--- src/rtl/orion_pkg.sv ---
// Shared types and constants for the digit-memory game datapath.
// The playback sequencer imports the state encoding and the display blank code from here.
package orion_pkg;

    // IDLE wait start | FETCH address RAM   | SHOW digit on display | GAP blank between digits
    // IN_LOAD address | IN_WAIT await entry | PASS pass pulse       | FAIL fail pulse
    typedef enum logic [2:0] {
        IDLE,
        FETCH,
        SHOW,
        GAP,
        IN_LOAD,
        IN_WAIT,
        PASS,
        FAIL
    } seq_state_e;

    localparam logic [3:0] BLANK_DIGIT = 4'hF;
    localparam int         MAX_SEQ     = 32;

endpackage

--- src/rtl/seq_playback_ctrl.sv ---
// Plays a stored digit sequence on the display and then checks the player's entries
// against the same RAM addresses, reporting a one-cycle pass or fail pulse.
module seq_playback_ctrl
    import orion_pkg::*;
#(
    parameter int                ADDR_W = 5,
    parameter int                DATA_W = 4,
    parameter logic [DATA_W-1:0] BLANK  = BLANK_DIGIT
) (
    input  logic              clk,
    input  logic              rst,
    input  logic              start,
    input  logic              abort,
    input  logic [ADDR_W:0]   seq_len,
    input  logic              tick_2s,
    input  logic              tick_100ms,
    output logic              two_sec_en,
    output logic [ADDR_W-1:0] ram_addr,
    input  logic [DATA_W-1:0] ram_rdata,
    output logic [DATA_W-1:0] disp_digit,
    input  logic              entry_valid,
    input  logic [DATA_W-1:0] entry_digit,
    output logic              timer_en,
    input  logic              timeout,
    output logic              busy,
    output logic [ADDR_W:0]   correct_cnt,
    output logic              round_pass,
    output logic              round_fail
);

    // The length cap is the smaller of the RAM depth and the game's sequence limit.
    localparam int              LEN_CAP = ((2**ADDR_W) < MAX_SEQ) ? (2**ADDR_W) : MAX_SEQ;
    localparam logic [ADDR_W:0] LEN_MAX = LEN_CAP[ADDR_W:0];
    localparam logic [ADDR_W:0] LEN_ONE = 1;

    seq_state_e        state_q;
    logic [ADDR_W:0]   idx_q;
    logic [ADDR_W:0]   len_q;
    logic [ADDR_W:0]   cnt_q;
    logic [ADDR_W-1:0] ram_addr_q;
    logic [DATA_W-1:0] disp_q;
    logic              two_sec_en_q;
    logic              timer_en_q;
    logic              busy_q;
    logic              pass_q;
    logic              fail_q;
    logic              show_first_q;

    logic [ADDR_W:0]   len_d;
    logic [ADDR_W:0]   idx_d;
    logic [ADDR_W:0]   cnt_d;
    logic              idx_last;

    always_comb begin
        len_d = (seq_len > LEN_MAX) ? LEN_MAX : seq_len;
        idx_d = idx_q + LEN_ONE;
        cnt_d = cnt_q + LEN_ONE;
        idx_last = (idx_q == (len_q - LEN_ONE));
    end

    always_ff @(posedge clk) begin
        if (rst || abort) begin
            state_q      <= IDLE;
            idx_q        <= '0;
            len_q        <= '0;
            cnt_q        <= '0;
            ram_addr_q   <= '0;
            disp_q       <= BLANK;
            two_sec_en_q <= 1'b0;
            timer_en_q   <= 1'b0;
            busy_q       <= 1'b0;
            pass_q       <= 1'b0;
            fail_q       <= 1'b0;
            show_first_q <= 1'b0;
        end else begin
            pass_q <= 1'b0;
            fail_q <= 1'b0;
            case (state_q)
                IDLE: begin
                    if (start) begin
                        cnt_q      <= '0;
                        idx_q      <= '0;
                        ram_addr_q <= '0;
                        busy_q     <= 1'b1;
                        if (len_d == '0) begin
                            state_q <= PASS;
                        end else begin
                            len_q   <= len_d;
                            state_q <= FETCH;
                        end
                    end
                end
                FETCH: begin
                    ram_addr_q   <= idx_q[ADDR_W-1:0];
                    show_first_q <= 1'b1;
                    state_q      <= SHOW;
                end
                SHOW: begin
                    if (show_first_q) begin
                        disp_q       <= ram_rdata;
                        two_sec_en_q <= 1'b1;
                        show_first_q <= 1'b0;
                    end else if (tick_2s) begin
                        disp_q       <= BLANK;
                        two_sec_en_q <= 1'b0;
                        state_q      <= GAP;
                    end
                end
                GAP: begin
                    if (tick_100ms) begin
                        if (idx_last) begin
                            idx_q      <= '0;
                            ram_addr_q <= '0;
                            timer_en_q <= 1'b1;
                            state_q    <= IN_LOAD;
                        end else begin
                            idx_q      <= idx_d;
                            ram_addr_q <= idx_d[ADDR_W-1:0];
                            state_q    <= FETCH;
                        end
                    end
                end
                IN_LOAD: begin
                    if (timeout) begin
                        state_q <= FAIL;
                    end else begin
                        ram_addr_q <= idx_q[ADDR_W-1:0];
                        state_q    <= IN_WAIT;
                    end
                end
                IN_WAIT: begin
                    if (timeout) begin
                        state_q <= FAIL;
                    end else if (entry_valid) begin
                        if (entry_digit == ram_rdata) begin
                            cnt_q <= cnt_d;
                            if (idx_last) begin
                                state_q <= PASS;
                            end else begin
                                idx_q      <= idx_d;
                                ram_addr_q <= idx_d[ADDR_W-1:0];
                                state_q    <= IN_LOAD;
                            end
                        end else begin
                            state_q <= FAIL;
                        end
                    end
                end
                PASS: begin
                    pass_q     <= 1'b1;
                    timer_en_q <= 1'b0;
                    busy_q     <= 1'b0;
                    state_q    <= IDLE;
                end
                FAIL: begin
                    fail_q     <= 1'b1;
                    timer_en_q <= 1'b0;
                    busy_q     <= 1'b0;
                    state_q    <= IDLE;
                end
                default: begin
                    state_q <= IDLE;
                end
            endcase
        end
    end

    assign two_sec_en  = two_sec_en_q;
    assign ram_addr    = ram_addr_q;
    assign disp_digit  = disp_q;
    assign timer_en    = timer_en_q;
    assign busy        = busy_q;
    assign correct_cnt = cnt_q;
    assign round_pass  = pass_q;
    assign round_fail  = fail_q;

endmodule

--- config.mk ---
export PLATFORM = asap7
export DESIGN_NAME = seq_playback_ctrl
export DESIGN_NICKNAME = d
export VERILOG_FILES = /design/src/rtl/orion_pkg.sv /design/src/rtl/seq_playback_ctrl.sv
export SDC_FILE = /design/constraint.sdc
export NUM_CORES = 1
export LEC_CHECK = 0
export ABC_AREA = 1
export BUFFER_PORTS_ARGS = -buffer_cell BUFx2_ASAP7_75t_R
export CORE_UTILIZATION = 42
export CORNER = TC
export CTS_BUF_LIST = BUFx8_ASAP7_75t_R BUFx16f_ASAP7_75t_R
export CTS_CLUSTER_SIZE = 8
export DETAILED_ROUTE_END_ITERATION = 6
export PLACE_DENSITY_LB_ADDON = 0.3
export SYNTH_ARGS = -nofsm -noshare
export SYNTH_HDL_FRONTEND = slang
export SYNTH_SLANG_ARGS = --single-unit
--- constraint.sdc ---
# times in ps, capacitances in fF
create_clock -name clk -period 980 [get_ports clk]
set_input_delay 49 -clock clk [delete_from_list [all_inputs] [get_ports clk]]
set_output_delay 49 -clock clk [all_outputs]
set_load 5 [all_outputs]
==> impl_results.md, run 1 <==
* First DRT Iteration DRCs at 27
* Mapped Cells at about 330
* CTS Buf Count at 5
* Vias/cell at 5.921
* Layout fillers at approximately 480
* Antenna-violating nets left at 0
* Clock sinks at 36
* Synth top area cells: DFFHQNx1 28%, NAND2x1 8.9%, NOR2x1 8.7%
* Largest net degree at the start of global routing at 27
* Worst-margin pin slew at between 100 and 150 ps
* Via count at around 2600
* Slowest stage delay, CP at between 80 and 90 ps
* Clock transition at the registers of the reported paths at between 15 and 20 ps
* Slew margin rel. at 59.54%
* Die Wd at 11.41 µm
* Gr ovfl total at 0
* Fraction of layout cells with a size suffix above 1 at a little over a quarter
* Leakage at roughly 36 nW
* CTS tree: done
* Yosys top cell area share at about 28%
* Yosys cell types at 31
* Period Utilization, post-route at between 40% and 50%
* Hold WC Path Type: in -> reg
* Clk_skew at 2.826 ps
* Seq/Total Area, Yosys at between 20% and 30%
* Max Cap Viol at 0
* Crit. End Element: flop
* Crit-path cells: INVx2 > NOR2x1 > NAND2x1 > AO21x1 > OAI21x1 > AO21x1 > OR2x2 > NAND2x1 > AND3x1
* Postcts setup bufs at 0
* Overall power at between 0.1 and 0.15 mW
* Worst path required time at between 1000 and 1500 ps
* Layout Nets at about 390
* Buf/Inv on CP at 1
* Top delay family on crit path: simple AND/OR/NAND/NOR gates
* Vias in the first global route at roughly 2500
* Mapped cell area at roughly 37 µm²
* #FFs+latches synth at 36
* CP arrival at between 400 and 500 ps
* Slew Viols, Final at 0
* Die area at around 130 µm²
* GR Util All Layers at 6.167%
* Port Buf Inserts at between 40 and 50
* TritonRoute pass-1 iters at 2
* IO Pins at 42
* Post-route cell area at about 42 µm²
* Finish-stage setup viols at 0
* YS warnings at 1
* Synthesized area per cell at roughly 0.11 µm²
* Diode count at 0
* Multi-input logic area at around 23 µm²
* Core area at around 86 µm²
* Setup TNS at 0 ps
* Post-cts resize count at 0
* Status: finished, final reports clean
* Dpl hpwl at about 530 µm
* PD cells at roughly 2700 nW/µm²
* RePlAce Congestion at 0.5397
* Crit path time final at a little under 400 ps
* RSZ-0062 raised after global routing: no
* Max clock buf depth at 2
* Routed len/inst at 1.493 µm
* Commonest non-fill, non-tap cell in the layout: INVx1
* Element type at the critical path start: flop
* Net count after synthesis at ~350
* Worst-path maximum fanout at 15
* WL final at approximately 650 µm
* H-Tree Depth at 2
* Layout area overhead at 13.48%
* Worst skew pair latency at ~50 ps
* Reg area at between 10 and 15 µm²
* DR DRC count at 0
* Slowest-stage cell, CP: DFFHQNx1
* Commonest non-fill, non-tap cells in the layout: 61 x INVx1, 41 x BUFx2, 38 x NAND2x1
* Largest area contributor in the netlist: DFFHQNx1
* Max VDD drop at 0.8504 mV
* # rows at 34
* Post-CTS Hold Fix Bufs at 0
* First-pass GRT wire length at around 1100 µm
* Die Ht at about 11 µm
* Fmax at 2529 MHz
* Kind of critical path: reg -> reg
* CTS Root Cell: BUFx8
* Initial Util at a little over two fifths
* Post-place instance area at 41.13 µm²
* Hold Vio Cnt, Final at 0
-- cell families after synthesis --
group	Yosys count	synth area share (%)
AOI/OAI and AO/OA	73	22.14
DFF	36	28.21
and+or+nand+nor	128	32.76
xor gates and xnor gates	15	6.505
buffers and inverters	75	10.38
-- sequential cells by signal (all words and copies together) (netlist names) --
name          flops
disp_digit        4
timer_en          1
state_q           3
ram_addr          5
two_sec_en        1
idx_q             6
correct_cnt       6
busy              1
len_q             6
round_pass        1
round_fail        1
show_first_q      1
-- metrics by stage --
stage | hold WS, ps | util (%) | setup WS, ps | std cells
finish | 27.62 | 49.24 | 584.6 | 432
global route | 27.27 | 49.24 | 571.3 | 432
CTS | 26.95 | 49.24 | 586.9 | 432
detailed placement | 63.99 | 47.96 | 584.7 | 424
global placement | 63.83 | 47.96 | 592.8 | 424
floorplan | 59.43 | - | 642.2 | 327
-- worst register-to-register path, delay by kind of cell, from the launching register on --
kind / cells / stage delay, ps
DFF: 1 / 80
and+or+nand+nor: 5 / 169
AOI/OAI and AO/OA: 3 / 115
buffers and inverters: 1 / 20
-- Yosys cell counts --
master    count
OA21x2        3
OR3x1        11
INVx2         1
DFFHQNx1     36
AOI21x1      17
AOI22x1       1
NAND2x2       3
AO21x1       15
BUFx2         8
XOR2x2        9
OR2x2         1
BUFx6f        2
OAI21x1      24
NOR3x1        1
AO22x1        4
NOR2x2        7
OR4x1         1
AND2x2       14
NAND2x1      38
BUFx3         3
NAND3x1       4
INVx1        61
OA211x2       6
XNOR2x2       5
NOR2x1       37
AND4x1        2
AND3x1        9
AOI221x1      1
OAI22x1       1
AO32x1        1
XOR2x1        1
-- area by class of cell --
type | count | area share, %
Clock buffer | 5 | 2.072
Multi-Input combinational cell | 216 | 54.11
Inverter | 62 | 6.457
Tap cell | 68 | 4.696
Timing Repair Buffer | 42 | 7.286
Clock inverter | 3 | 0.5180
Sequential cell | 36 | 24.86
-- per-layer routing --
metal / wire length (µm) / up-vias / track usage [%]
M7: 0 / - / 0
M5: 23 / 0 / 1.897
M6: 0 / 0 / 0
M2: 248 / 1352 / 12.09
M4: 43 / 29 / 2.675
M3: 330 / 81 / 13.21
M1: - / 1096 / -
-- path summary, 6_finish.rpt --
check / slack (ps) / end / startpoint / depth (start not counted)
max reg2reg: 585 / correct_cnt[1] / state_q[1] / 9
min reg2reg: 64 / busy / busy / 2
max: 585 / correct_cnt[1] / state_q[1] / 9
min: 28 / busy / start / 2
-- power by group --
part	internal [mW]	total, mW	switching, mW	leakage, nW
clock network	0.0186	0.0352	0.0166	1.42
logic	0.0124	0.0313	0.0189	27.2
registers	0.0460	0.0484	0.00231	7.90
Note: power is estimated with default switching activity, not from simulation.
==> inputs of run 2 (changes only) <==
==> constraint.sdc (replaced) <==
# times in ps, capacitances in fF
create_clock -name clk -period 395 [get_ports clk]
set_input_delay 19.75 -clock clk [delete_from_list [all_inputs] [get_ports clk]]
set_output_delay 19.75 -clock clk [all_outputs]
set_load 5 [all_outputs]
==> run 2 against run 1 <==
Against the previous run: critical path depth unchanged; sequential power up 150%; hold slack worse by 18 ps; register-to-register slack worse by 540 ps; cell area up 0.69%; core utilization up 0.34 points; clock skew down 0.099 ps; flip-flop and latch count unchanged; via count up 1.5%; count of clock-buffer cells in the layout up 1.
==> impl_results.md, run 2 (same netlist as run 1, synthesis figures left out) <==
* Die Ht at 11.41 µm (unchanged)
* First-pass GRT wire length at 1093 µm (+1.3%)
* Slew margin rel. at 57.84% (-1.7 points)
* Max VDD drop at 2.435 mV (+190%)
* RSZ-0062 raised after global routing: no
* Post-cts resize count at 0 (unchanged)
* Fraction of layout cells with a size suffix above 1 at 27.25% (+0.050 points)
* PD cells at 6763 nW/µm² (+150%)
* Die area at 130.2 µm² (unchanged)
* WL final at 631 µm (-2.2%)
* Vias in the first global route at 2582 (+1.3%)
* First DRT Iteration DRCs at 68 (+150%)
* Commonest non-fill, non-tap cell in the layout: INVx1
* Status: finished, final reports clean
* Commonest non-fill, non-tap cells in the layout: 63 x INVx1, 42 x BUFx2, 38 x NAND2x1
* IO Pins at 42 (unchanged)
* M3 wire length at 321 µm (-2.7%)
* Diode count at 0 (unchanged)
* M2 WL at 240 µm (-3.2%)
* Slew Viols, Final at 0 (unchanged)
* CTS Root Cell: BUFx8
* Via count at 2596 (+1.5%)
* Layout Nets at 388 (+0.78%)
* Core area at 85.76 µm² (unchanged)
* Final core occ at 49.58% (+0.34 points)
* CTS Buf Count at 5 (unchanged)
* Setup TNS at 0 ps (unchanged)
* Post-place instance area at 41.31 µm² (+0.43%)
* Antenna-violating nets left at 0 (unchanged)
* Fmax at 2870 MHz (+13%)
* Worst path required time at 431 ps (-585 ps)
* Leakage at 37.02 nW (+1.5%)
* Hold WC Path Type: in -> reg
* Worst skew pair latency at 48 ps (about the same)
* Layout area overhead at 14.26%
* CP arrival at 384 ps (-47 ps)
* Kind of critical path: reg -> reg
* GR Util All Layers at 6.184% (+0.017 points)
* Post-route cell area at 42.52 µm² (+0.69%)
* Max clock buf depth at 2 (unchanged)
* Clock transition at the registers of the reported paths at 16 ps (about the same)
* Clock sinks at 36 (unchanged)
* Vias/cell at 5.968 (+0.79%)
* TritonRoute pass-1 iters at 2 (unchanged)
* Port Buf Inserts at 41 (unchanged)
* Dpl hpwl at 523.3 µm (-0.46%)
* WHS at 9.646 ps (-17.97 ps)
* Overall power at 0.2875 mW (+150%)
* H-Tree Depth at 2 (unchanged)
* Crit path time final at 348.4 ps (-46.94 ps)
* Element type at the critical path start: flop
* Hold Vio Cnt, Final at 0 (unchanged)
* Crit. End Element: flop
* Die Wd at 11.41 µm (unchanged)
* Clk_skew at 2.728 ps (-0.09850 ps)
* Period Utilization, post-route at 88.20% (+48 points)
* Finish-stage setup viols at 0 (unchanged)
* # rows at 34 (unchanged)
* DR DRC count at 0 (unchanged)
* Worst-path maximum fanout at 13 (-2)
* Largest net degree at the start of global routing at 27 (unchanged)
* RePlAce Congestion at 0.5411 (+0.26%)
* CTS tree: done
* Gr ovfl total at 0 (unchanged)
* Initial Util at 43.39% (unchanged)
* Max Cap Viol at 0 (unchanged)
* Worst-margin pin slew at 134.9 ps (+5.423 ps)
* Routed len/inst at 1.451 µm (-2.8%)
* Routed M4 length at 47 µm (+9.3%)
==> run 2: cell count changes in the layout (fill, tap and decap cells not counted), sizes merged <==
cell	before	now
BUF	47	51
INV	65	64
==> run 2: power breakdown <==
part / switching, mW / internal, mW
Combinational: 0.0471 / 0.0309
Sequential: 0.00570 / 0.114
Clock: 0.0369 / 0.0524
Total: 0.0898 / 0.198
==> run 2: final cells by class <==
cell class                 instances  area, µm²
multi-input combinational        216      22.85
sequential                        36      10.50
fill                             485      43.24
tap                               68      1.983
clock buffer                       6      1.050
inverter                          62      2.726
clock inverter                     2    0.08748
timing repair buffer              45      3.324
==> run 2: final timing paths <==
path | from | to | slack [ps] | depth (start not counted)
max reg2reg | state_q[1] | correct_cnt[1] | 47 | 9
min reg2reg | busy | busy | 64 | 2
max | state_q[1] | correct_cnt[1] | 47 | 9
min | ram_rdata[3] | disp_digit[3] | 10 | 4
==> run 2: stage by stage <==
step | setup WS, ps | instances
5_1_grt | 33.72 | 435
4_1_cts | 49.17 | 435
2_1_floorplan | 57.19 | 327
6_report | 46.59 | 435
3_3_place_gp | 55.18 | 426
3_5_place_dp | 45.62 | 426
==> run 2: routing by layer <==
| layer | track usage [%] | up-vias | share of wire [%] |
|---|---|---|---|
| M7 | 0 | - | 0 |
| M6 | 0 | 0 | 0 |
| M5 | 1.959 | 0 | 3.3 |
| M4 | 2.525 | 26 | 7.4 |
| M2 | 12.54 | 1362 | 38 |
| M1 | - | 1102 | - |
| M3 | 12.98 | 106 | 51 |
==> run 2: worst max-delay path, stage by stage (launching register included) <==
cell and delay (ps):
DFFHQNx1 80, INVx2 19, NOR2x1 21, NAND2x1 24, BUFx3 37, OAI21x1 21, AO21x1 52, OR2x2 39
NAND2x1 12, AND3x1 27
==> run 2: what timing repair did <==
item,CTS,global route
endpoints found under the hold margin,1,0
hold buffers,1,0
setup endpoints to repair,0,0
setup buffers,0,0
==> inputs of run 3 (changes only) <==
--- a/config.mk
+++ b/config.mk
@@ -13,6 +13,7 @@
 export CTS_CLUSTER_SIZE = 8
 export DETAILED_ROUTE_END_ITERATION = 6
 export PLACE_DENSITY_LB_ADDON = 0.3
+export REMOVE_ABC_BUFFERS = 1
 export SYNTH_ARGS = -nofsm -noshare
 export SYNTH_HDL_FRONTEND = slang
 export SYNTH_SLANG_ARGS = --single-unit
==> run 3 against run 2 <==
Against the previous run: via count down 2.7%; fmax grew 2.6%; register-to-register slack improved by 9 ps; clock power is essentially flat; routed wire length down 2.7%; die area is the same; final cell count up 0.23%; critical endpoint unchanged; largest cell class unchanged.
==> impl_results.md, run 3 (same netlist as run 1, synthesis figures left out) <==
* Largest net degree at the start of global routing at 27 (unchanged)
* CP Launch Point: state_q[1]
* First DRT Iteration DRCs at 58 (-15%)
* R2R setup slack at 55 ps (+9 ps)
* Worst skew pair latency at 48 ps (about the same)
* CTS Buf Count at 5 (unchanged)
* RSZ-0062 raised after global routing: no
* Worst-path maximum fanout at 12 (-1)
* Slew margin rel. at 59.84% (+2.0 points)
* Leakage at 37.34 nW (+0.85%)
* WL final at 614 µm (-2.7%)
* RePlAce Congestion at 0.5551 (+2.6%)
* Diode count at 0 (unchanged)
* Vias in the first global route at 2428 (-6.0%)
* Routed len/inst at 1.408 µm (-2.9%)
* Slew Viols, Final at 0 (unchanged)
* Final core occ at 49.75% (+0.17 points)
* CP arrival at 376 ps (-9 ps)
* TritonRoute pass-1 iters at 3 (+1)
* GR Util All Layers at 6.027% (-0.16 points)
* Commonest non-fill, non-tap cells in the layout: 63 x INVx1, 42 x BUFx2, 38 x NAND2x1
* PD cells at 6745 nW/µm² (-0.26%)
* Clk_skew at 2.389 ps (-0.3384 ps)
* CTS tree: done
* Most common cell on crit path: NAND2x1
* RR Endpoint: correct_cnt[1]
* Layout area overhead at 14.66%
* Die Ht at 11.41 µm (unchanged)
* First-pass GRT wire length at 1055 µm (-3.5%)
* Fmax at 2945 MHz (+2.6%)
* Status: finished, final reports clean
* Die Wd at 11.41 µm (unchanged)
* Vias/cell at 5.796 (-2.9%)
* Hold WC Path Type: in -> reg
* Slowest stage delay, CP at 79 ps (about the same)
* Worst path required time at 431 ps (about the same)
* Max Cap Viol at 0 (unchanged)
* CTS Root Cell: BUFx8
* H-Tree Depth at 2 (unchanged)
* Period Utilization, post-route at 85.97% (-2.2 points)
* Layout Nets at 389 (+0.26%)
* Worst-margin pin slew at 128.5 ps (-6.397 ps)
* Crit path to: correct_cnt[1]
* Layout fillers at 503 (+3.7%)
* Element type at the critical path start: flop
* Max VDD drop at 1.676 mV (-31%)
* Crit-path cells: INVx2 > NOR2x1 > NAND2x1 > BUFx6f > OAI21x1 > AO21x1 > OR2x2 > NAND2x1 > AND3x1
* RR Startpoint: state_q[1]
* Finish-stage setup viols at 0 (unchanged)
* Via count at 2527 (-2.7%)
* Gr ovfl total at 0 (unchanged)
* Hold Startpoint: seq_len[1]
* Commonest non-fill, non-tap cell in the layout: INVx1
* Setup TNS at 0 ps (unchanged)
* Dpl hpwl at 509.5 µm (-2.6%)
* Crit path time final at 339.6 ps (-8.814 ps)
* Slowest-stage cell, CP: DFFHQNx1
* Worst Reg-to-Reg Cells at 9 (unchanged)
* Crit. End Element: flop
* Max clock buf depth at 2 (unchanged)
* Overall power at 0.2878 mW (about the same)
* Antenna-violating nets left at 0 (unchanged)
* IO Pins at 42 (unchanged)
* Kind of critical path: reg -> reg
* Clock transition at the registers of the reported paths at 16 ps (about the same)
* Core area at 85.76 µm² (unchanged)
* Die area at 130.2 µm² (unchanged)
* Clock sinks at 36 (unchanged)
* Port Buf Inserts at 41 (unchanged)
* Fraction of layout cells with a size suffix above 1 at 27.45% (+0.20 points)
* Hold Vio Cnt, Final at 0 (unchanged)
* DR DRC count at 0 (unchanged)
* # rows at 34 (unchanged)
* Initial Util at 43.39% (unchanged)
==> run 3: cell types whose count changed in the layout (fill, tap and decap cells not counted), sizes merged <==
cell,delta
BUF,+1
==> run 3: per-layer routing <==
layer  GRT usage, %  vias up  wire length, µm
M5            2.083        0               18
M2            14.01     1300              264
M4            2.405       18               50
M3            11.04      105              280
M6                0        0                0
M7                0        -                0
M1                -     1104                -
==> run 3: power by group <==
part	total [mW]	internal [mW]	switching, mW
logic	0.0781	0.0314	0.0466
clock network	0.0894	0.0524	0.0370
registers	0.120	0.114	0.00580
total	0.288	0.198	0.0894
==> run 3: per-stage QoR <==
stage | cell area, µm² | setup slack (ps) | cells | hold slack [ps]
6_report | 42.66 | 55.40 | 436 | 9.119
5_1_grt | 42.66 | 47.25 | 436 | 9.480
4_1_cts | 42.66 | 57.84 | 436 | 9.362
3_5_place_dp | 41.45 | 56.01 | 427 | 50.98
3_3_place_gp | 41.45 | 60.64 | 427 | 50.25
2_1_floorplan | 36.07 | 24.66 | 314 | 30.18
==> run 3: critical path: cells and delay by family, from the launching register on <==
kind	cells	cell delay, ps
flip-flops	1	79
buffers and inverters	2	50
AND/OR/NAND/NOR	5	128
AO/OA/AOI/OAI	2	68
==> run 3: worst min path at each step <==
stage,end,slack (ps),depth (start not counted)
2_1_floorplan,busy,30,1
3_3_place_gp,busy,50,2
3_5_place_dp,busy,51,2
4_1_cts,len_q[1],9,4
5_1_grt,len_q[1],9,4
6_report,len_q[1],9,4
==> run 3: final cells by class <==
| class | instances | area (µm²) | share of cell area, % |
|---|---|---|---|
| Tap cell | 68 | 1.983 | 4.648 |
| Sequential cell | 36 | 10.50 | 24.61 |
| Clock buffer | 6 | 1.050 | 2.461 |
| Timing Repair Buffer | 46 | 3.470 | 8.134 |
| Inverter | 62 | 2.726 | 6.391 |
| Multi-Input combinational cell | 216 | 22.85 | 53.55 |
| Clock inverter | 2 | 0.08748 | 0.2051 |
==> run 3: repair_timing <==
item | in CTS | in global routing
resized for setup | 0 | 0
setup buffers | 0 | 0
hold endpoints to repair | 1 | 0
hold buffers | 1 | 0
